The PDK used here is ASAP7 with modified .lib files: the timing, capacitance and power values were changed, while the .lef, .gds and wire RC files are unchanged. All results below are for the modified .lib, and differ from what the original PDK gives.

## src/rtl/latch_bank_sched.sv

```systemverilog
// Write sequencer and arbiter for a bank of keep/load latch registers.
// Grants one requester at a time and drives a setup/load/hold sequence, or a bulk clear.
module latch_bank_sched #(
  parameter int NREGS      = 8,
  parameter int AW         = 3,
  parameter int DW         = 8,
  parameter int CLR_CYCLES = 2
) (
  input  logic             clk,
  input  logic             res,
  input  logic             a_req,
  input  logic [AW-1:0]    a_addr,
  input  logic [DW-1:0]    a_data,
  output logic             a_ack,
  input  logic             b_req,
  input  logic [AW-1:0]    b_addr,
  input  logic [DW-1:0]    b_data,
  output logic             b_ack,
  input  logic             clr_req,
  output logic             clr_ack,
  output logic [DW-1:0]    bank_d,
  output logic [NREGS-1:0] bank_en,
  output logic             bank_phi_keep,
  output logic             bank_res2,
  output logic             busy,
  output logic             last_grant
);

  localparam int CW = $clog2(CLR_CYCLES + 1);

  typedef enum logic [2:0] {IDLE, SETUP, LOAD, HOLD, CLR} state_t;

  state_t            state;
  logic [CW-1:0]     clr_cnt;
  logic              served_b;
  logic              grant_b;
  logic [AW-1:0]     sel_addr;
  logic [DW-1:0]     sel_data;
  logic [NREGS-1:0]  sel_en;

  // Round-robin pick; an address outside the bank decodes to no enable at all.
  always_comb begin
    grant_b  = b_req && (!a_req || !last_grant);
    sel_addr = grant_b ? b_addr : a_addr;
    sel_data = grant_b ? b_data : a_data;
    sel_en   = '0;
    for (int i = 0; i < NREGS; i++) begin
      sel_en[i] = (sel_addr == AW'(i));
    end
  end

  always_ff @(posedge clk) begin
    if (res) begin
      state         <= IDLE;
      clr_cnt       <= '0;
      served_b      <= 1'b0;
      bank_d        <= '0;
      bank_en       <= '0;
      bank_phi_keep <= 1'b1;
      bank_res2     <= 1'b0;
      a_ack         <= 1'b0;
      b_ack         <= 1'b0;
      clr_ack       <= 1'b0;
      busy          <= 1'b0;
      last_grant    <= 1'b1;
    end else begin
      a_ack   <= 1'b0;
      b_ack   <= 1'b0;
      clr_ack <= 1'b0;
      case (state)
        IDLE: begin
          if (clr_req) begin
            state         <= CLR;
            clr_cnt       <= CW'(CLR_CYCLES);
            bank_res2     <= 1'b1;
            bank_en       <= '0;
            bank_phi_keep <= 1'b1;
            busy          <= 1'b1;
            clr_ack       <= (CLR_CYCLES == 1);
          end else if (a_req || b_req) begin
            state         <= SETUP;
            bank_d        <= sel_data;
            bank_en       <= sel_en;
            bank_phi_keep <= 1'b1;
            last_grant    <= grant_b;
            served_b      <= grant_b;
            busy          <= 1'b1;
          end
        end
        SETUP: begin
          state         <= LOAD;
          bank_phi_keep <= 1'b0;
        end
        LOAD: begin
          state         <= HOLD;
          bank_phi_keep <= 1'b1;
          a_ack         <= !served_b;
          b_ack         <= served_b;
        end
        HOLD: begin
          state   <= IDLE;
          bank_en <= '0;
          busy    <= 1'b0;
        end
        CLR: begin
          // clr_cnt counts the CLR cycles still to run, including the current one.
          if (clr_cnt == CW'(1)) begin
            state     <= IDLE;
            bank_res2 <= 1'b0;
            busy      <= 1'b0;
          end else begin
            clr_cnt <= clr_cnt - CW'(1);
            clr_ack <= (clr_cnt == CW'(2));
          end
        end
        default: begin
          state         <= IDLE;
          bank_en       <= '0;
          bank_phi_keep <= 1'b1;
          bank_res2     <= 1'b0;
          busy          <= 1'b0;
        end
      endcase
    end
  end

endmodule

```

## config.mk

```make
export PLATFORM = asap7
export DESIGN_NAME = latch_bank_sched
export DESIGN_NICKNAME = d
export VERILOG_FILES = /design/src/rtl/latch_bank_sched.sv
export SDC_FILE = /design/constraint.sdc
export NUM_CORES = 1
export LEC_CHECK = 0
export ABC_AREA = 1
export BUFFER_PORTS_ARGS = -buffer_cell BUFx2_ASAP7_75t_R
export CAP_MARGIN = 20
export CORE_MARGIN = 2.5
export CORE_UTILIZATION = 45
export CORNER = TC
export DETAILED_ROUTE_END_ITERATION = 10
export GPL_ROUTABILITY_DRIVEN = 1
export GPL_TIMING_DRIVEN = 0
export MAX_ROUTING_LAYER = M5
export PLACE_DENSITY_LB_ADDON = 0.05
export SLEW_MARGIN = 20
export SYNTH_ARGS = -nofsm -noshare
export SYNTH_HDL_FRONTEND = slang
export SYNTH_SLANG_ARGS = --single-unit
export TC_NLDM_LIB_FILES = /design/modified/asap7sc7p5t_AO_RVT_TT_nldm_211120.lib /design/modified/asap7sc7p5t_INVBUF_RVT_TT_nldm_220122.lib /design/modified/asap7sc7p5t_OA_RVT_TT_nldm_211120.lib /design/modified/asap7sc7p5t_SIMPLE_RVT_TT_nldm_211120.lib /design/modified/asap7sc7p5t_SEQ_RVT_TT_nldm_220123.lib
```

## constraint.sdc

```tcl
# times in ps, capacitances in fF
create_clock -name clk -period 250 [get_ports clk]
set_input_delay 37.5 -clock clk [delete_from_list [all_inputs] [get_ports clk]]
set_output_delay 37.5 -clock clk [all_outputs]
set_load 5 [all_outputs]
```

## asap7_excerpts/config.mk

```make
# Some lines of asap7/config.mk
# The design's config.mk overrides what is set with ?=.
export DONT_USE_CELLS          = *x1p*_ASAP7* *xp*_ASAP7*
export DONT_USE_CELLS          += SDF* ICG*
export PLACE_DENSITY ?= 0.60
export MIN_ROUTING_LAYER       ?= M2
export MIN_CLK_ROUTING_LAYER   ?= M4
export MAX_ROUTING_LAYER       ?= M7
```

## asap7_excerpts/tech.lef

```lef
# Some lines of asap7/lef/asap7_tech_1x_201209.lef
LAYER M1
  TYPE ROUTING ;
  DIRECTION VERTICAL ;
  PITCH 0.036 ;
  WIDTH 0.018 ;
END M1
LAYER M2
  TYPE ROUTING ;
  DIRECTION HORIZONTAL ;
  WIDTH 0.018 ;
  PITCH 0.045 0.036 ;
END M2
LAYER M3
  TYPE ROUTING ;
  DIRECTION VERTICAL ;
  PITCH 0.036 ;
  WIDTH 0.018 ;
END M3
LAYER M4
  TYPE ROUTING ;
  DIRECTION HORIZONTAL ;
  PITCH 0.048 ;
  WIDTH 0.024 ;
END M4
LAYER M5
  TYPE ROUTING ;
  DIRECTION VERTICAL ;
  PITCH 0.048 ;
  WIDTH 0.024 ;
END M5
LAYER M6
  TYPE ROUTING ;
  DIRECTION HORIZONTAL ;
  PITCH 0.064 ;
  WIDTH 0.032 ;
END M6
LAYER M7
  TYPE ROUTING ;
  DIRECTION VERTICAL ;
  PITCH 0.064 ;
  WIDTH 0.032 ;
  TYPE ROUTING ;
  DIRECTION VERTICAL ;
END M7
# Some lines of asap7/lef/asap7sc7p5t_28_R_1x_220121a.lef
SITE asap7sc7p5t
  CLASS CORE ;
  SIZE 0.054 BY 0.270 ;
END asap7sc7p5t
```

## asap7_excerpts/setRC.tcl

```tcl
# Some lines of asap7/setRC.tcl
# Resistance in kohm and capacitance in fF, per um of wire. Final timing uses extracted values instead.
set_layer_rc -layer M2 -resistance 4.62311E-02 -capacitance 1.84542E-01
set_layer_rc -layer M3 -resistance 3.63251E-02 -capacitance 1.53955E-01
set_layer_rc -layer M4 -resistance 2.03083E-02 -capacitance 1.89434E-01
set_layer_rc -layer M5 -resistance 1.93005E-02 -capacitance 1.71593E-01
set_layer_rc -layer M6 -resistance 1.18619E-02 -capacitance 1.76146E-01
set_layer_rc -layer M7 -resistance 1.25311E-02 -capacitance 1.47030E-01
set_wire_rc -signal -resistance 3.23151E-02 -capacitance 1.73323E-01
set_wire_rc -clock -resistance 5.13971E-02 -capacitance 1.44549E-01
```

## asap7_excerpts/modified/cells.lib

```liberty
/* Modified .lib (not the original ASAP7 values) */
/* An excerpt, not the whole library; the values are the modified ones that the flow read. It holds,
   for a selection of cell families, the type with the most instances after synthesis of run 1. Some
   cells of the worst setup path after layout of run 1 are included. Delay tables are given for some
   arcs of that path, cut to the rows and columns near its slews and loads. Further tables are
   examples, with their first few index points only. Units and nominal conditions, the same in each
   file, are given once. Other cells, attributes and tables are omitted. */
/* /design/modified/asap7sc7p5t_AO_RVT_TT_nldm_211120.lib (modified) */
library (asap7sc7p5t_AO_RVT_TT_nldm_211120) {
  delay_model : table_lookup;
  capacitive_load_unit (1,ff);
  leakage_power_unit : "1pW";
  time_unit : "1ps";
  voltage_unit : "1V";
  input_threshold_pct_fall : 50;
  input_threshold_pct_rise : 50;
  nom_voltage : 0.7;
  output_threshold_pct_fall : 50;
  output_threshold_pct_rise : 50;
  slew_lower_threshold_pct_fall : 10;
  slew_lower_threshold_pct_rise : 10;
  slew_upper_threshold_pct_fall : 90;
  slew_upper_threshold_pct_rise : 90;
  lu_table_template (delay_template_7x7_x1) {
    variable_1 : input_net_transition;
    variable_2 : total_output_net_capacitance;
  }
  cell (AO21x1_ASAP7_75t_R) {
    area : 0.08748;
    leakage_power () {
      value : 53.3865;
    }
    pin (Y) {
      direction : output;
      function : "(A1 * A2) + (B)";
      timing () {
        related_pin : "A1";
        timing_sense : positive_unate;
        timing_type : combinational;
        cell_rise (delay_template_7x7_x1) {
          index_1 ("5, 10");
          index_2 ("0.72, 1.44, 2.88");
          values ( \
            "25.2427, 30.1972, 39.2001", \
            "26.92, 31.8722, 40.8667" \
          );
        }
      }
    }
    pin (A1) {
      direction : input;
      capacitance : 0.544905;
      rise_capacitance : 0.544905;
      fall_capacitance : 0.536529;
    }
    pin (A2) {
      direction : input;
      capacitance : 0.55862;
      rise_capacitance : 0.55862;
      fall_capacitance : 0.558218;
    }
    pin (B) {
      direction : input;
      capacitance : 0.559322;
      rise_capacitance : 0.55322;
      fall_capacitance : 0.559322;
    }
  }
}
/* /design/modified/asap7sc7p5t_INVBUF_RVT_TT_nldm_220122.lib (modified) */
library (asap7sc7p5t_INVBUF_RVT_TT_nldm_211120) {
  lu_table_template (delay_template_7x7_x1) {
    variable_1 : input_net_transition;
    variable_2 : total_output_net_capacitance;
  }
  cell (BUFx12f_ASAP7_75t_R) {
    area : 0.26244;
    pin (Y) {
      direction : output;
      function : "A";
      timing () {
        related_pin : "A";
        timing_sense : positive_unate;
        timing_type : combinational;
        cell_fall (delay_template_7x7_x1) {
          index_1 ("10, 20, 40");
          index_2 ("5.76, 11.52, 23.04");
          values ( \
            "20.8396, 23.5615, 28.1121", \
            "24.8659, 27.5778, 32.0968", \
            "31.7271, 34.5286, 39.1726" \
          );
        }
      }
    }
    pin (A) {
      direction : input;
      capacitance : 2.10859;
      rise_capacitance : 2.10859;
      fall_capacitance : 2.10727;
    }
  }
  cell (BUFx6f_ASAP7_75t_R) {
    area : 0.1458;
    leakage_power () {
      value : 306.954;
    }
    pin (Y) {
      direction : output;
      function : "A";
    }
    pin (A) {
      direction : input;
      capacitance : 1.08258;
      rise_capacitance : 1.08152;
      fall_capacitance : 1.08258;
    }
  }
  cell (INVx1_ASAP7_75t_R) {
    area : 0.04374;
    leakage_power () {
      value : 28.1373;
    }
    pin (Y) {
      direction : output;
      function : "!A";
    }
    pin (A) {
      direction : input;
      capacitance : 0.564134;
      rise_capacitance : 0.564134;
      fall_capacitance : 0.563879;
    }
  }
  cell (INVx2_ASAP7_75t_R) {
    area : 0.05832;
    pin (Y) {
      direction : output;
      function : "!A";
      timing () {
        related_pin : "A";
        timing_sense : negative_unate;
        timing_type : combinational;
        cell_fall (delay_template_7x7_x1) {
          index_1 ("10, 20, 40, 80");
          index_2 ("1.44, 2.88, 5.76");
          values ( \
            "7.60212, 10.2329, 15.0896", \
            "9.97889, 13.4965, 18.831", \
            "13.1038, 17.9657, 25.2008", \
            "17.097, 23.8223, 33.9461" \
          );
        }
      }
    }
    pin (A) {
      direction : input;
      capacitance : 1.08546;
      rise_capacitance : 1.08546;
      fall_capacitance : 1.08437;
    }
  }
}
/* /design/modified/asap7sc7p5t_OA_RVT_TT_nldm_211120.lib (modified) */
library (asap7sc7p5t_OA_RVT_TT_nldm_211120) {
  lu_table_template (delay_template_7x7_x1) {
    variable_1 : input_net_transition;
    variable_2 : total_output_net_capacitance;
  }
  power_lut_template (power_template_7x7_x1) {
    variable_1 : input_transition_time;
    variable_2 : total_output_net_capacitance;
  }
  cell (OAI21x1_ASAP7_75t_R) {
    area : 0.11664;
    leakage_power () {
      value : 84.051;
    }
    pin (Y) {
      direction : output;
      function : "(!A1 * !A2) + (!B)";
      timing () {
        related_pin : "A2";
        timing_sense : negative_unate;
        timing_type : combinational;
        cell_rise (delay_template_7x7_x1) {
          index_1 ("10, 20");
          index_2 ("1.44, 2.88");
          values ( \
            "16.2791, 22.6052", \
            "19.2737, 25.5988" \
          );
        }
      }
      internal_power () {
        related_pin : "B";
        when : "(!A1 * A2)";
        rise_power (power_template_7x7_x1) {
          index_1 ("5, 10, 20");
          index_2 ("0.72, 1.44");
          values ( \
            "0.22101, 0.223384", \
            "0.214573, 0.218872", \
            "0.211775, 0.213032" \
          );
        }
      }
    }
    pin (A1) {
      direction : input;
      capacitance : 1.10128;
      rise_capacitance : 1.10128;
      fall_capacitance : 1.08608;
    }
    pin (A2) {
      direction : input;
      capacitance : 0.942972;
      rise_capacitance : 0.942972;
      fall_capacitance : 0.942898;
    }
    pin (B) {
      direction : input;
      capacitance : 1.23818;
      rise_capacitance : 1.23606;
      fall_capacitance : 1.23818;
    }
  }
}
/* /design/modified/asap7sc7p5t_SIMPLE_RVT_TT_nldm_211120.lib (modified) */
library (asap7sc7p5t_SIMPLE_RVT_TT_nldm_211120) {
  lu_table_template (delay_template_7x7_x1) {
    variable_1 : input_net_transition;
    variable_2 : total_output_net_capacitance;
  }
  power_lut_template (power_template_7x7_x1) {
    variable_1 : input_transition_time;
    variable_2 : total_output_net_capacitance;
  }
  cell (AND2x2_ASAP7_75t_R) {
    area : 0.08748;
    leakage_power () {
      value : 73.3951;
    }
    pin (Y) {
      direction : output;
      function : "(A * B)";
      timing () {
        related_pin : "A";
        timing_sense : positive_unate;
        timing_type : combinational;
        cell_rise (delay_template_7x7_x1) {
          index_1 ("5, 10, 20");
          index_2 ("1.44, 2.88");
          values ( \
            "22.3686, 26.4934", \
            "23.763, 27.8753", \
            "26.4204, 30.5257" \
          );
        }
      }
    }
    pin (A) {
      direction : input;
      capacitance : 0.502659;
      rise_capacitance : 0.502659;
      fall_capacitance : 0.488907;
    }
    pin (B) {
      direction : input;
      capacitance : 0.547375;
      rise_capacitance : 0.547066;
      fall_capacitance : 0.547375;
    }
  }
  cell (NAND3x2_ASAP7_75t_R) {
    area : 0.2916;
    leakage_power () {
      value : 196.536;
    }
    pin (Y) {
      direction : output;
      function : "(!A) + (!B) + (!C)";
      timing () {
        related_pin : "A";
        timing_sense : negative_unate;
        timing_type : combinational;
        cell_rise (delay_template_7x7_x1) {
          index_1 ("5, 10, 20");
          index_2 ("1.44, 2.88");
          values ( \
            "13.6151, 17.9657", \
            "15.8923, 20.2607", \
            "20.4902, 25.0164" \
          );
        }
      }
    }
    pin (A) {
      direction : input;
      capacitance : 3.14617;
      rise_capacitance : 3.13641;
      fall_capacitance : 3.14617;
    }
    pin (B) {
      direction : input;
      capacitance : 3.0754;
      rise_capacitance : 3.0754;
      fall_capacitance : 2.95425;
    }
    pin (C) {
      direction : input;
      capacitance : 2.83776;
      rise_capacitance : 2.83776;
      fall_capacitance : 2.69859;
    }
  }
  cell (NOR2x1_ASAP7_75t_R) {
    area : 0.08748;
    leakage_power () {
      value : 55.8027;
    }
    pin (Y) {
      direction : output;
      function : "(!A * !B)";
      timing () {
        related_pin : "B";
        timing_sense : negative_unate;
        timing_type : combinational;
        cell_fall (delay_template_7x7_x1) {
          index_1 ("5, 10");
          index_2 ("0.72, 1.44, 2.88, 5.76");
          values ( \
            "7.21434, 9.63588, 14.2647, 23.3545", \
            "8.78906, 11.1954, 15.9515, 25.0053" \
          );
        }
      }
      internal_power () {
        related_pin : "B";
        rise_power (power_template_7x7_x1) {
          index_1 ("5, 10");
          index_2 ("0.72, 1.44, 2.88");
          values ( \
            "0.125445, 0.127903, 0.12967", \
            "0.121468, 0.12525, 0.1263" \
          );
        }
      }
    }
    pin (A) {
      direction : input;
      capacitance : 1.26171;
      rise_capacitance : 1.21432;
      fall_capacitance : 1.26171;
    }
    pin (B) {
      direction : input;
      capacitance : 1.28165;
      rise_capacitance : 1.28165;
      fall_capacitance : 1.27853;
    }
  }
  cell (NOR2x2_ASAP7_75t_R) {
    area : 0.1458;
    pin (Y) {
      direction : output;
      function : "(!A * !B)";
      timing () {
        related_pin : "A";
        timing_sense : negative_unate;
        timing_type : combinational;
        cell_rise (delay_template_7x7_x1) {
          index_1 ("20, 40, 80");
          index_2 ("1.44, 2.88, 5.76");
          values ( \
            "12.91, 16.062, 21.648", \
            "15.9879, 19.7717, 26.3797", \
            "19.9514, 24.9589, 33.2265" \
          );
        }
      }
      timing () {
        related_pin : "B";
        timing_sense : negative_unate;
        timing_type : combinational;
        cell_rise (delay_template_7x7_x1) {
          index_1 ("10, 20, 40");
          index_2 ("1.44, 2.88, 5.76");
          values ( \
            "9.59423, 12.4872, 18.0901", \
            "12.0554, 15.5297, 21.1341", \
            "15.348, 19.8808, 27.1105" \
          );
        }
      }
    }
    pin (A) {
      direction : input;
      capacitance : 2.4328;
      rise_capacitance : 2.34693;
      fall_capacitance : 2.4328;
    }
    pin (B) {
      direction : input;
      capacitance : 2.58405;
      rise_capacitance : 2.58405;
      fall_capacitance : 2.57484;
    }
  }
  cell (OR3x1_ASAP7_75t_R) {
    area : 0.08748;
    leakage_power () {
      value : 79.0292;
    }
    pin (Y) {
      direction : output;
      function : "(A) + (B) + (C)";
      timing () {
        related_pin : "A";
        timing_sense : positive_unate;
        timing_type : combinational;
        cell_rise (delay_template_7x7_x1) {
          index_1 ("5, 10, 20");
          index_2 ("0.72, 1.44, 2.88");
          values ( \
            "18.8927, 23.2383, 31.4966", \
            "21.2722, 25.6096, 33.8809", \
            "25.3547, 29.7026, 37.983" \
          );
        }
      }
    }
    pin (A) {
      direction : input;
      capacitance : 0.692066;
      rise_capacitance : 0.692066;
      fall_capacitance : 0.689612;
    }
    pin (B) {
      direction : input;
      capacitance : 0.647083;
      rise_capacitance : 0.633839;
      fall_capacitance : 0.647083;
    }
    pin (C) {
      direction : input;
      capacitance : 0.647417;
      rise_capacitance : 0.632938;
      fall_capacitance : 0.647417;
    }
  }
}
/* /design/modified/asap7sc7p5t_SEQ_RVT_TT_nldm_220123.lib (modified) */
library (asap7sc7p5t_SEQ_RVT_TT_nldm_220123) {
  lu_table_template (delay_template_7x7) {
    variable_1 : input_net_transition;
    variable_2 : total_output_net_capacitance;
  }
  power_lut_template (passive_power_template_7x1) {
    variable_1 : input_transition_time;
  }
  cell (DFFHQNx1_ASAP7_75t_R) {
    area : 0.2916;
    leakage_power () {
      value : 144.734;
    }
    pin (QN) {
      direction : output;
      function : "IQN";
      timing () {
        related_pin : "CLK";
        timing_sense : non_unate;
        timing_type : rising_edge;
        cell_fall (delay_template_7x7) {
          index_1 ("40, 80");
          index_2 ("1.44, 2.88");
          values ( \
            "58.8181, 66.7988", \
            "66.2452, 74.2303" \
          );
        }
      }
    }
    pin (CLK) {
      direction : input;
      capacitance : 0.541199;
      rise_capacitance : 0.540892;
      fall_capacitance : 0.541199;
      internal_power () {
        when : "(!D * !QN)";
        fall_power (passive_power_template_7x1) {
          index_1 ("5, 10, 20");
          values ( \
            "0.332825, 0.330835, 0.327413" \
          );
        }
      }
    }
    pin (D) {
      direction : input;
      capacitance : 0.637057;
      rise_capacitance : 0.637057;
      fall_capacitance : 0.633505;
    }
    ff (IQN,IQNN) {
      clocked_on : "CLK";
      next_state : "!D";
    }
  }
}
```

The following results are with the modified .lib, not the original.
* After elaboration in Yosys (flattened, before gate mapping)
Index checks and enable logic that the tools add are counted.
** Storage, ports and cells
- Bits of input ports :: 27
- Flip-flop bits (word level) :: 29
** Cells by class
- Reduce and logical (&&, ||, !) cells :: 22
- Equality and inequality tests :: 17
- $add $sub $neg :: 1
- Muxes and demuxes :: 19
- Bitwise gates (word level) :: 7
** Operator list (count)
- $mux 8 :: 3
- $pmux 8 s2 :: 1
- $eq 3x3->1 const B :: 5
- $eq 3x2->1 const B :: 4
- $mux 3 :: 4
- $pmux 3 s4 :: 1
- $reduce_and 3->1 :: 4
- $pmux 1 s3 :: 3
- $reduce_or 3->1 :: 3
- $not 1->1 :: 7
- $eq 3x1->1 const B :: 2
- $logic_not 3->1 :: 2
- $ne 2x2->1 const B :: 3
- $reduce_and 2->1 :: 3
- $reduce_or 2->1 :: 3
- $mux 1 :: 4
- $mux 2 :: 2
- $pmux 2 s2 :: 1
- $logic_not 1->1 :: 3
- $ne 3x3->1 const B :: 1
- $eq 2x1->1 const B :: 1
- $eq 2x2->1 const B :: 1
- $logic_or 1x1->1 :: 2
- $reduce_bool 2->1 :: 1
- other kinds (2) :: 2

* Longest topological paths before layout
Gate-level depths: netlist of run 1.
- Word-level depth :: 8
- Depth in mapped cells :: 10

* Worst setup path after synthesis of run 1
No wires, ideal clock.
- Path type :: flip-flop to flip-flop
- Start :: reg state[0]
- End :: reg bank_en[2]
- Data arrival time :: 240.6 ps
- Required time :: 230.6 ps
- Setup slack :: -10.0 ps
- Stages on the path, launching flop included :: 10
- Cells stage by stage :: DFFHQNx1 > BUFx12f > NAND2x2 > INVx3 > OAI21x1 > INVx3 > NOR2x2 > BUFx12f > OAI21x1 > NOR2x2
** Between the ends
- Word-level cells in the longest chain between the ends :: 4
- Elaborated cells between the ends (all ways) :: 9
** RTL lines
- start, declared :: RTL line 33 : state_t state;
- start signal, assigned :: RTL line 54 : state <= IDLE;
- start signal, assigned :: RTL line 73 : state <= CLR;
- start signal, assigned :: RTL line 81 : state <= SETUP;
- $eq 3x3->1, or another cell as far along :: RTL line 70 : case (state)
- $reduce_or 3->1 (no source line)
- $not 1->1 (no source line)
- $reduce_and 2->1 (no source line)
- end signal, assigned :: RTL line 83 : bank_en <= sel_en;
- end, declared :: RTL line 22 : output logic [NREGS-1:0] bank_en,
Several ways; a longest one is shown, not always the timed one.
A chain may end at the register's enable or synchronous reset.

* Worst setup path after layout of run 1
Same ends and word-level chain as after synthesis.

* The excerpt's cells in the synthesized netlist of run 1
** Instances and area
- NOR2x1 :: count 44, area 3.849 um^2
- INVx1 :: count 39, area 1.706 um^2
- OAI21x1 :: count 35, area 4.082 um^2
- DFFHQNx1 :: count 29, area 8.456 um^2
- INVx2 :: count 13, area 0.758 um^2
- AND2x2 :: count 12, area 1.050 um^2
- AO21x1 :: count 10, area 0.875 um^2
- NOR2x2 :: count 7, area 1.021 um^2
- BUFx6f :: count 5, area 0.729 um^2
- BUFx12f :: count 2, area 0.525 um^2
- NAND3x2 :: count 1, area 0.292 um^2
- OR3x1 :: count 1, area 0.087 um^2
- types not in the excerpt (13) :: count 27, area 3.062 um^2
- all cells :: count 225, area 26.492 um^2

* Worst setup path after layout of run 1, arc by arc
Extracted parasitics: loads include the wires, and delays are computed at the effective capacitance, not at the whole load.
** Launch
- Path type :: flip-flop to flip-flop
- Launch clock arrival :: 60.1 ps
** Arc by arc
- DFFHQNx1 :: arc CLK to QN, edges rise to fall, wire delay to the input 0.0 ps, input slew 40.2 ps, fanout 1, load 2.24 fF, arc delay 63.2 ps, output arrival 123.3 ps
- BUFx12f :: arc A to Y, edges fall to fall, wire delay to the input 0.2 ps, input slew 30.1 ps, fanout 7, load 9.98 fF, arc delay 30.1 ps, output arrival 153.6 ps
- INVx3 :: arc A to Y, edges fall to rise, wire delay to the input 0.7 ps, input slew 14.2 ps, fanout 1, load 1.34 fF, arc delay 8.5 ps, output arrival 162.8 ps
- NOR2x1 :: arc B to Y, edges rise to fall, wire delay to the input 0.1 ps, input slew 8.7 ps, fanout 2, load 1.82 fF, arc delay 12.0 ps, output arrival 174.9 ps
- OAI21x1 :: arc A2 to Y, edges fall to rise, wire delay to the input 0.1 ps, input slew 19.3 ps, fanout 2, load 2.50 fF, arc delay 23.6 ps, output arrival 198.7 ps
- INVx2 :: arc A to Y, edges rise to fall, wire delay to the input 0.2 ps, input slew 33.4 ps, fanout 2, load 3.36 fF, arc delay 17.5 ps, output arrival 216.3 ps
- NOR2x2 :: arc B to Y, edges fall to rise, wire delay to the input 0.3 ps, input slew 20.3 ps, fanout 2, load 3.44 fF, arc delay 16.6 ps, output arrival 233.2 ps
- BUFx12f :: arc A to Y, edges rise to rise, wire delay to the input 0.3 ps, input slew 21.1 ps, fanout 10, load 11.92 fF, arc delay 25.8 ps, output arrival 259.3 ps
- OAI21x1 :: arc A2 to Y, edges rise to fall, wire delay to the input 2.7 ps, input slew 19.1 ps, fanout 1, load 2.49 fF, arc delay 18.4 ps, output arrival 280.3 ps
- NOR2x2 :: arc A to Y, edges fall to rise, wire delay to the input 0.2 ps, input slew 38.6 ps, fanout 1, load 0.78 fF, arc delay 14.1 ps, output arrival 294.6 ps
** End of the path
- Data arrival time :: 294.6 ps
- Required time :: 299.5 ps
- Setup slack :: 4.8 ps

The following results are with the modified .lib, not the original.
==> results of run 1 <==
cells by family (layout without fill, tap and decap cells):
logic type	Yosys count	in the layout	synth area share [%]
buffers and inverters	67	130	16.5
AOI/OAI and AO/OA	53	53	22.8
and+or+nand+nor	76	77	28.8
DFF	29	29	31.9
synthesized netlist by cell type (all sizes together) (3+ instances only):
master  instances
INV            55
AND2           12
NOR2           51
OAI22           4
DFFHQN         29
AND3            3
NOR3            4
OAI21          35
BUF            12
AO21           10
path summary, 6_finish.rpt:
| kind | slack [ps] | to | cells past startpoint | from |
|---|---|---|---|---|
| worst min-delay path | 15 | state[1]$_SDFFE_PP0P_ | 3 | res |
| worst max register to register | 5 | bank_en[2]$_SDFFE_PP0P_ | 9 | state[0]$_SDFFE_PP0P_ |
| worst max-delay path | 5 | bank_en[2]$_SDFFE_PP0P_ | 9 | state[0]$_SDFFE_PP0P_ |
| worst min register to register | 65 | a_ack$_SDFF_PP0_ | 1 | served_b$_SDFFE_PP0P_ |
area by class of cell:
class,instances,area [µm²],area share [%]
inverter,55,2.71,8.16
sequential,29,8.46,25.4
timing repair buffer,55,4.36,13.1
tap,54,1.57,4.74
clock buffer,5,0.365,1.10
buffer,12,1.71,5.13
clock inverter,3,0.248,0.746
multi-input combinational,130,13.8,41.6
metal layers:
| metal | track usage [%] | vias up |
|---|---|---|
| M1 | - | 805 |
| M5 | 1.89 | 0 |
| M4 | 4.23 | 38 |
| M7 | - | - |
| M2 | 6.92 | 903 |
| M6 | - | 0 |
| M3 | 7.24 | 68 |
report_power, final:
group | total (mW) | switching, mW | internal (mW)
clock network | 0.0728 | 0.0585 | 0.0143
logic | 0.243 | 0.177 | 0.0664
registers | 0.111 | 0.00906 | 0.101
total | 0.426 | 0.244 | 0.182
cell usage in the layout (no fill, tap or decap), drive strengths merged, types with 3 or more instances in the layout:
| cell type | netlist | layout |
|---|---|---|
| NOR3 | 4 | 4 |
| OAI22 | 4 | 4 |
| AND3 | 3 | 3 |
| OAI21 | 35 | 35 |
| INV | 55 | 58 |
| DFFHQN | 29 | 29 |
| AND2 | 12 | 12 |
| NOR2 | 51 | 52 |
| AO21 | 10 | 10 |
| BUF | 12 | 72 |
sequential cells by signal, indices dropped and copies added, names as in the netlist:
register and flops:
a_ack 1, bank_d 8, bank_res2 1, bank_en 8
last_grant 1, clr_cnt 2, bank_phi_keep 1, served_b 1
state 3, clr_ack 1, busy 1, b_ack 1
worst max-delay path, stage by stage, from the launching register on:
cell and delay, ps:
DFFHQNx1 63, BUFx12f 30, INVx3 8, NOR2x1 12, OAI21x1 24, INVx2 17
NOR2x2 17, BUFx12f 26, OAI21x1 18, NOR2x2 14
through the flow:
step,hold slack (ps),TNS (ps),instance area (µm²)
6_report,15.2,0,33.2
5_1_grt,13.2,-6.90,33.2
4_1_cts,14.5,0,32.7
3_5_place_dp,67.4,-154,31.4
3_3_place_gp,67.2,-158,31.4
2_1_floorplan,63.6,-40.9,26.5
timing repair:
action | CTS | global route
endpoints found under the setup margin | 14 | 21
hold buffers | 1 | 0
setup buffers | 4 | 4
pin swaps | 5 | 12
gates resized for setup | 2 | 4
gates cloned | 1 | 0
endpoints found under the hold margin | 1 | 0
==> flow_metrics.tcl, run 1 <==
set metrics [dict create \
    yosys.area.top_type "DFFHQNx1" \
    clock_latency_ps 60 \
    final.period_utilization_pct 98.1 \
    critical_path_class "flop to flop" \
    die_w_um 12.7 \
    slew_headroom_pct 74.0 \
    clockRootBuffer "BUFx2" \
    wl_m4_um 89 \
    ant_nets 0 \
    syn-cell-area_um2 26.5 \
    peakVddDrop_uv 2240 \
    synth.ff_latch_count 29 \
    h-tree-depth 2 \
    outcome "completed" \
    routed_wl_um 528 \
    drtIter0Drc 38 \
    required_ps 299 \
    grt_pass1_wl_um 828 \
    cts_tree "built" \
    n_fill_cell 352 \
    synthFlopType "DFFHQNx1" \
    grt_overflow_total 0 \
    period_needed_ps 245 \
    syn_avg_cell_area_um2 0.118 \
    holdCritPathClass "primary input to flop" \
    arrival_ps 295 \
    start_util_pct 47.7 \
    numClockSinks 29 \
    n_antenna_cell 0 \
    topRoutingLayerUsed "M5" \
    fin_cells 343 \
    end_kind "flop" \
    die_y_um 12.7 \
    std_cell_rows 27 \
    drc 0 \
    dpl_worst_slack_ps -21.8 \
    hpwl_um 435 \
    dp.cells 325 \
    async_reset_ff_share_pct 0 \
    worstMarginPinSlew_ps 83.3 \
    first_pass_iters 2 \
    wl_m2_um 183 \
    grt_pass1_vias 1791 \
    synth_cell_types 25 \
    io_pins 50 \
    portBuffers 46 \
    rsz0062_at_grt "true" \
    finalCoreUtilization_pct 59.9 \
    synth_fp_nets 252 \
    yosys-top-cells-area "DFFHQNx1 (32%), OAI21x1 (15%), NOR2x1 (15%), INVx1 (6.4%), AND2x2 (4.0%)" \
    crit_path_start_kind "flop" \
    yosys_warnings 1 \
    gp_congestion 0.589 \
    setup_viol 0 \
    grt_max_degree 11 \
    powerDensity_nw_per_um2 12800 \
    wire_per_inst_um 1.54 \
    clock_path_buffers 2 \
    fmax_mhz 4080 \
    fin_worst_skew_ps 4.89 \
    numCtsBuffers 5 \
    p_total_mw 0.426 \
    worst_slack_ps 4.83 \
    final_max_slew_viol_count 0 \
    synth_top_area_share_pct 31.9 \
    synthCells 225 \
    worst-path-max-fanout 10 \
    wl_m3_um 221 \
    area_growth_pct 25.5 \
    max_cap_violations 0 \
    finalNetCount 315 \
    hold_violations 0 \
    drive_gt1_share_pct 40.1 \
    die_area_um2 161 \
    path_clk_slew_ps 40 \
    cellLeakagePower_nw 18.5 \
    num_vias 1814 \
    vias_per_cell 5.29 \
    grtUsageTotal_pct 5.30 \
    core_um2 55.5 \
    ys_seq_area_share_pct 31.9 \
]
(Power assumes the default switching activity.)
==> run 2, diff against run 1 <==
- PLACE_DENSITY: default -> 0.77
- PLACE_DENSITY_LB_ADDON: 0.05 -> default
The following results are with the modified .lib, not the original.
==> flow_metrics.tcl, run 2 (synthesis results as in run 1) <==
set metrics [dict create \
    h-tree-depth 2 \
    hold_path_end "state[1]$_SDFFE_PP0P_" \
    max_cap_violations 0 \
    die_y_um 12.7 \
    io_pins 50 \
    finalNetCount 322 \
    drtIter0Drc 54 \
    die_w_um 12.7 \
    wl_m4_um 74 \
    area_growth_pct 28.2 \
    cts_hold_buf 0 \
    n_fill_cell 301 \
    fmax_mhz 4030 \
    drc 0 \
    drive_gt1_share_pct 40.9 \
    arrival_ps 294 \
    final.period_utilization_pct 99.3 \
    r2r_cells 7 \
    peakVddDrop_uv 2720 \
    grt_overflow_total 0 \
    clock_latency_ps 57 \
    hpwl_um 424 \
    worst-path-max-fanout 4 \
    ant_nets 0 \
    multiInputGateArea_um2 13.7 \
    die_area_um2 161 \
    start_util_pct 47.7 \
    holdCritPathClass "primary input to flop" \
    wl_m2_um 167 \
    clock_path_buffers 2 \
    period_needed_ps 248 \
    wl_m3_um 226 \
    routed_wl_um 513 \
    critical_path_class "flop to flop" \
    grt_pass1_wl_um 811 \
    cp_slowest_cell "DFFHQNx1" \
    num_vias 1882 \
    reg.largest.list "bank_d (8), bank_en (8), state (3)" \
    cellLeakagePower_nw 19.5 \
    final_cell_mix "BUFx2 (54), NOR2x1 (43), INVx1 (42), OAI21x1 (35), DFFHQNx1 (29)" \
    max_stage_delay_ps 65 \
    r2r_slack_ps 2 \
    worstMarginPinSlew_ps 81.4 \
    hold_violations 0 \
    grt_pass1_vias 1809 \
    crit_path_start_kind "flop" \
    final_common_cell "BUFx2" \
    slew_headroom_pct 74.6 \
    regArea_um2 8.46 \
    p_total_mw 0.419 \
    rsz0062_at_grt "true" \
    dpl_worst_slack_ps -21.7 \
    crit_chain "OAI21x1 -> BUFx3 -> AND2x2 -> OAI21x1 -> OAI21x1 -> INVx2 -> NOR2x2" \
    r2r_end "bank_en[7]$_SDFFE_PP0P_" \
    first_pass_iters 3 \
    wire_per_inst_um 1.47 \
    fin_worst_skew_ps 3.73 \
    end_kind "flop" \
    outcome "completed" \
    rr_startpoint "last_grant$_SDFFE_PP1P_" \
    numCtsBuffers 5 \
    vias_per_cell 5.38 \
    grt_max_degree 11 \
    numClockSinks 29 \
    worst_slack_ps 1.86 \
    clockRootBuffer "BUFx2" \
    cts_tree "built" \
    required_ps 296 \
    n_antenna_cell 0 \
    setup_viol 0 \
    core_um2 55.5 \
    crit_top_cell "OAI21x1" \
    hp-start "res" \
    powerDensity_nw_per_um2 12300 \
    final_max_slew_viol_count 0 \
    portBuffers 46 \
    grtUsageTotal_pct 5.07 \
    std_cell_rows 27 \
    path_clk_slew_ps 32 \
    gp_congestion 0.587 \
    hold_depth 2 \
]
[run 2: cell count changes in the layout (fill, tap and decap cells not counted), sizes merged]
cell,before,now
BUF,72,80
NOR2,52,51
[run 2: worst max path at each step]
| stage | startpoint | to | slack, ps |
|---|---|---|---|
| floorplan | state[0]$_SDFFE_PP0P_ | bank_en[2]$_SDFFE_PP0P_ | -8 |
| global placement | state[0]$_SDFFE_PP0P_ | bank_en[7]$_SDFFE_PP0P_ | -19 |
| detailed placement | state[0]$_SDFFE_PP0P_ | bank_en[7]$_SDFFE_PP0P_ | -22 |
| CTS | state[0]$_SDFFE_PP0P_ | last_grant$_SDFFE_PP1P_ | 1 |
| global route | last_grant$_SDFFE_PP1P_ | bank_en[7]$_SDFFE_PP0P_ | -9 |
| finish | last_grant$_SDFFE_PP1P_ | bank_en[7]$_SDFFE_PP0P_ | 2 |
[run 2: worst max-delay path, delay by kind of cell, from the launching register on]
family                 cells  cell delay [ps]
AOI/OAI and AO/OA          3               87
buffers and inverters      2               49
and+or+nand+nor            2               34
DFF                        1               65
[run 2: layout make-up]
type	count	share of cell area, %
well taps	54	4.64
clock buffers	5	1.07
flip-flops and latches	29	24.9
multi-input cells	129	40.4
repair buffers	63	15.3
clock inverters	3	0.386
plain buffers	12	5.36
inverters	55	7.90
[run 2: power breakdown]
group	leakage, nW	internal, mW	switching [mW]
sequential	4.09	0.102	0.00936
clock	0.298	0.0121	0.0471
combinational	15.1	0.0712	0.178
[run 2: per-layer routing]
metal	track usage, %	vias to the layer above	part of all wire (%)
M6	-	0	0
M1	-	818	-
M4	2.98	44	14
M3	7.04	86	44
M2	6.79	934	33
M5	2.54	0	8.6
M7	-	-	0
[run 2: per-stage QoR]
stage / utilization (%) / area (µm²) / cells / TNS [ps] / hold WS (ps)
final: 61.2 / 34.0 / 350 / 0 / 4.34
after global routing: 61.2 / 34.0 / 350 / -79.6 / 0.354
after CTS: 59.2 / 32.9 / 341 / 0 / 2.89
after detailed placement: 56.6 / 31.4 / 325 / -149 / 66.3
after global placement: 56.6 / 31.4 / 325 / -128 / 66.8
after floorplan: - / 26.5 / 225 / -40.9 / 63.6
[run 2: repair_timing]
action | in CTS | in global routing
pin swaps | 2 | 6
cloned | 0 | 1
gates resized for setup | 1 | 3
setup endpoints to repair | 13 | 18
setup buffers | 8 | 8
==> run 3, diff against run 2 <==
==> constraint.sdc (replaced) <==
# times in ps, capacitances in fF
create_clock -name clk -period 250 [get_ports clk]
set_input_delay 12.5 -clock clk [delete_from_list [all_inputs] [get_ports clk]]
set_output_delay 12.5 -clock clk [all_outputs]
set_load 5 [all_outputs]
The following results are with the modified .lib, not the original.
==> flow_metrics.tcl, run 3 (synthesis results as in run 1) <==
set metrics [dict create \
    final.period_utilization_pct 99.5 \
    vias_per_cell 5.30 \
    swShare_pct 55.8 \
    critical_path_class "flop to flop" \
    io_pins 50 \
    die_y_um 12.7 \
    outcome "completed" \
    final_max_slew_viol_count 0 \
    finalCoreUtilization_pct 61.5 \
    finalNetCount 324 \
    required_ps 296 \
    period_needed_ps 249 \
    clock_path_buffers 2 \
    grt_pass1_vias 1815 \
    hold_slack_ps 3.58 \
    max_cap_violations 0 \
    grtUsageTotal_pct 5.08 \
    regArea_um2 8.46 \
    grt_pass1_wl_um 813 \
    p_total_mw 0.419 \
    hpwl_um 424 \
    rsz0062_at_grt "true" \
    fmax_mhz 4020 \
    numClockSinks 29 \
    r2r_slack_ps 1 \
    hold_violations 0 \
    slew_headroom_pct 74.6 \
    end_kind "flop" \
    ant_nets 0 \
    finish.instance_area_um2 34.1 \
    reg.largest.list "bank_d (8), bank_en (8), state (3)" \
    die_w_um 12.7 \
    peakVddDrop_uv 2710 \
    cts_tree "built" \
    setup_viol 0 \
    comb_power_share_pct 59.4 \
    p_clk_share_pct 14.1 \
    crit_path_start_kind "flop" \
    internal_power_mw 0.185 \
    multiInputGateArea_um2 13.7 \
    drc 0 \
    h-tree-depth 2 \
    p_sw_mw 0.234 \
    cellLeakagePower_nw 19.6 \
    routed_wl_um 513 \
    core_um2 55.5 \
    grt_max_degree 11 \
    numCtsBuffers 5 \
    pwr-share-seq_pct 26.5 \
    dp.cells 325 \
    final_cell_mix "BUFx2 (56), NOR2x1 (43), INVx1 (42), OAI21x1 (35), DFFHQNx1 (29)" \
    powerDensity_nw_per_um2 12300 \
    grt_overflow_total 0 \
    fin_worst_skew_ps 3.72 \
    drive_gt1_share_pct 41.3 \
    n_antenna_cell 0 \
    holdCritPathClass "primary input to flop" \
    first_pass_iters 2 \
    die_area_um2 161 \
    num_vias 1867 \
    clockRootBuffer "BUFx2" \
    gp_congestion 0.587 \
    arrival_ps 295 \
    n_fill_cell 302 \
    drtIter0Drc 68 \
    area_growth_pct 28.8 \
    start_util_pct 47.7 \
    wire_per_inst_um 1.46 \
    final_common_cell "BUFx2" \
    std_cell_rows 27 \
    portBuffers 46 \
    place_area_um2 31.4 \
    fin_cells 352 \
    worst-path-max-fanout 6 \
    path_clk_slew_ps 32 \
    worstMarginPinSlew_ps 81.2 \
    clock_latency_ps 57 \
]
[run 3: area by class of cell]
type	count	share of cell area, %
well taps	54	4.62
clock buffers	5	1.07
flip-flops and latches	29	24.8
inverters	55	7.86
repair buffers	65	15.7
plain buffers	12	5.34
multi-input cells	129	40.3
clock inverters	3	0.385
[run 3: stage by stage]
| step | setup TNS [ps] | setup slack (ps) |
|---|---|---|
| floorplan | -40.9 | -7.93 |
| detailed placement | -149 | -21.7 |
| global route | -79.3 | -9.49 |
| CTS | 0 | 1.46 |
| global placement | -128 | -18.9 |
| finish | 0 | 1.23 |
[run 3: power by group through the flow]
stage / registers, mW / logic (mW) / clock network, mW
2_1_floorplan: 0.114 / 0.200 / 0
3_3_place_gp: 0.115 / 0.231 / 0
3_5_place_dp: 0.115 / 0.233 / 0
4_1_cts: 0.111 / 0.243 / 0.0612
5_1_grt: 0.112 / 0.263 / 0.0660
6_report: 0.111 / 0.249 / 0.0592
[run 3: what timing repair did]
action                     in CTS  in global routing
hold buffers                    2                  0
cloned                          0                  1
setup endpoints to repair      13                 18
resized for setup               1                  3
setup buffers                   8                  8
pin swaps                       2                  6
hold endpoints to repair        3                  0
[run 3: worst paths after layout]
check	end	start	depth (start not counted)
max reg2reg	bank_en[7]$_SDFFE_PP0P_	last_grant$_SDFFE_PP1P_	8
min reg2reg	a_ack$_SDFF_PP0_	served_b$_SDFFE_PP0P_	1
min	clr_cnt[1]$_SDFFE_PP0P_	res	3
max	bank_en[7]$_SDFFE_PP0P_	last_grant$_SDFFE_PP1P_	8
[run 3: layer usage]
layer	routed length (µm)	share of wire, %	GRT usage (%)
M7	0	0	-
M6	0	0	-
M5	42	8.2	2.39
M4	76	15	3.00
M3	228	44	7.15
M2	166	32	6.79
[run 3: critical path: stages, from the launching register on]
cell and delay, ps:
DFFHQNx1 65, OAI21x1 38, INVx3 26, BUFx12f 29, NOR2x2 11, OAI22x1 18
OAI21x1 22, INVx2 15, NOR2x2 10
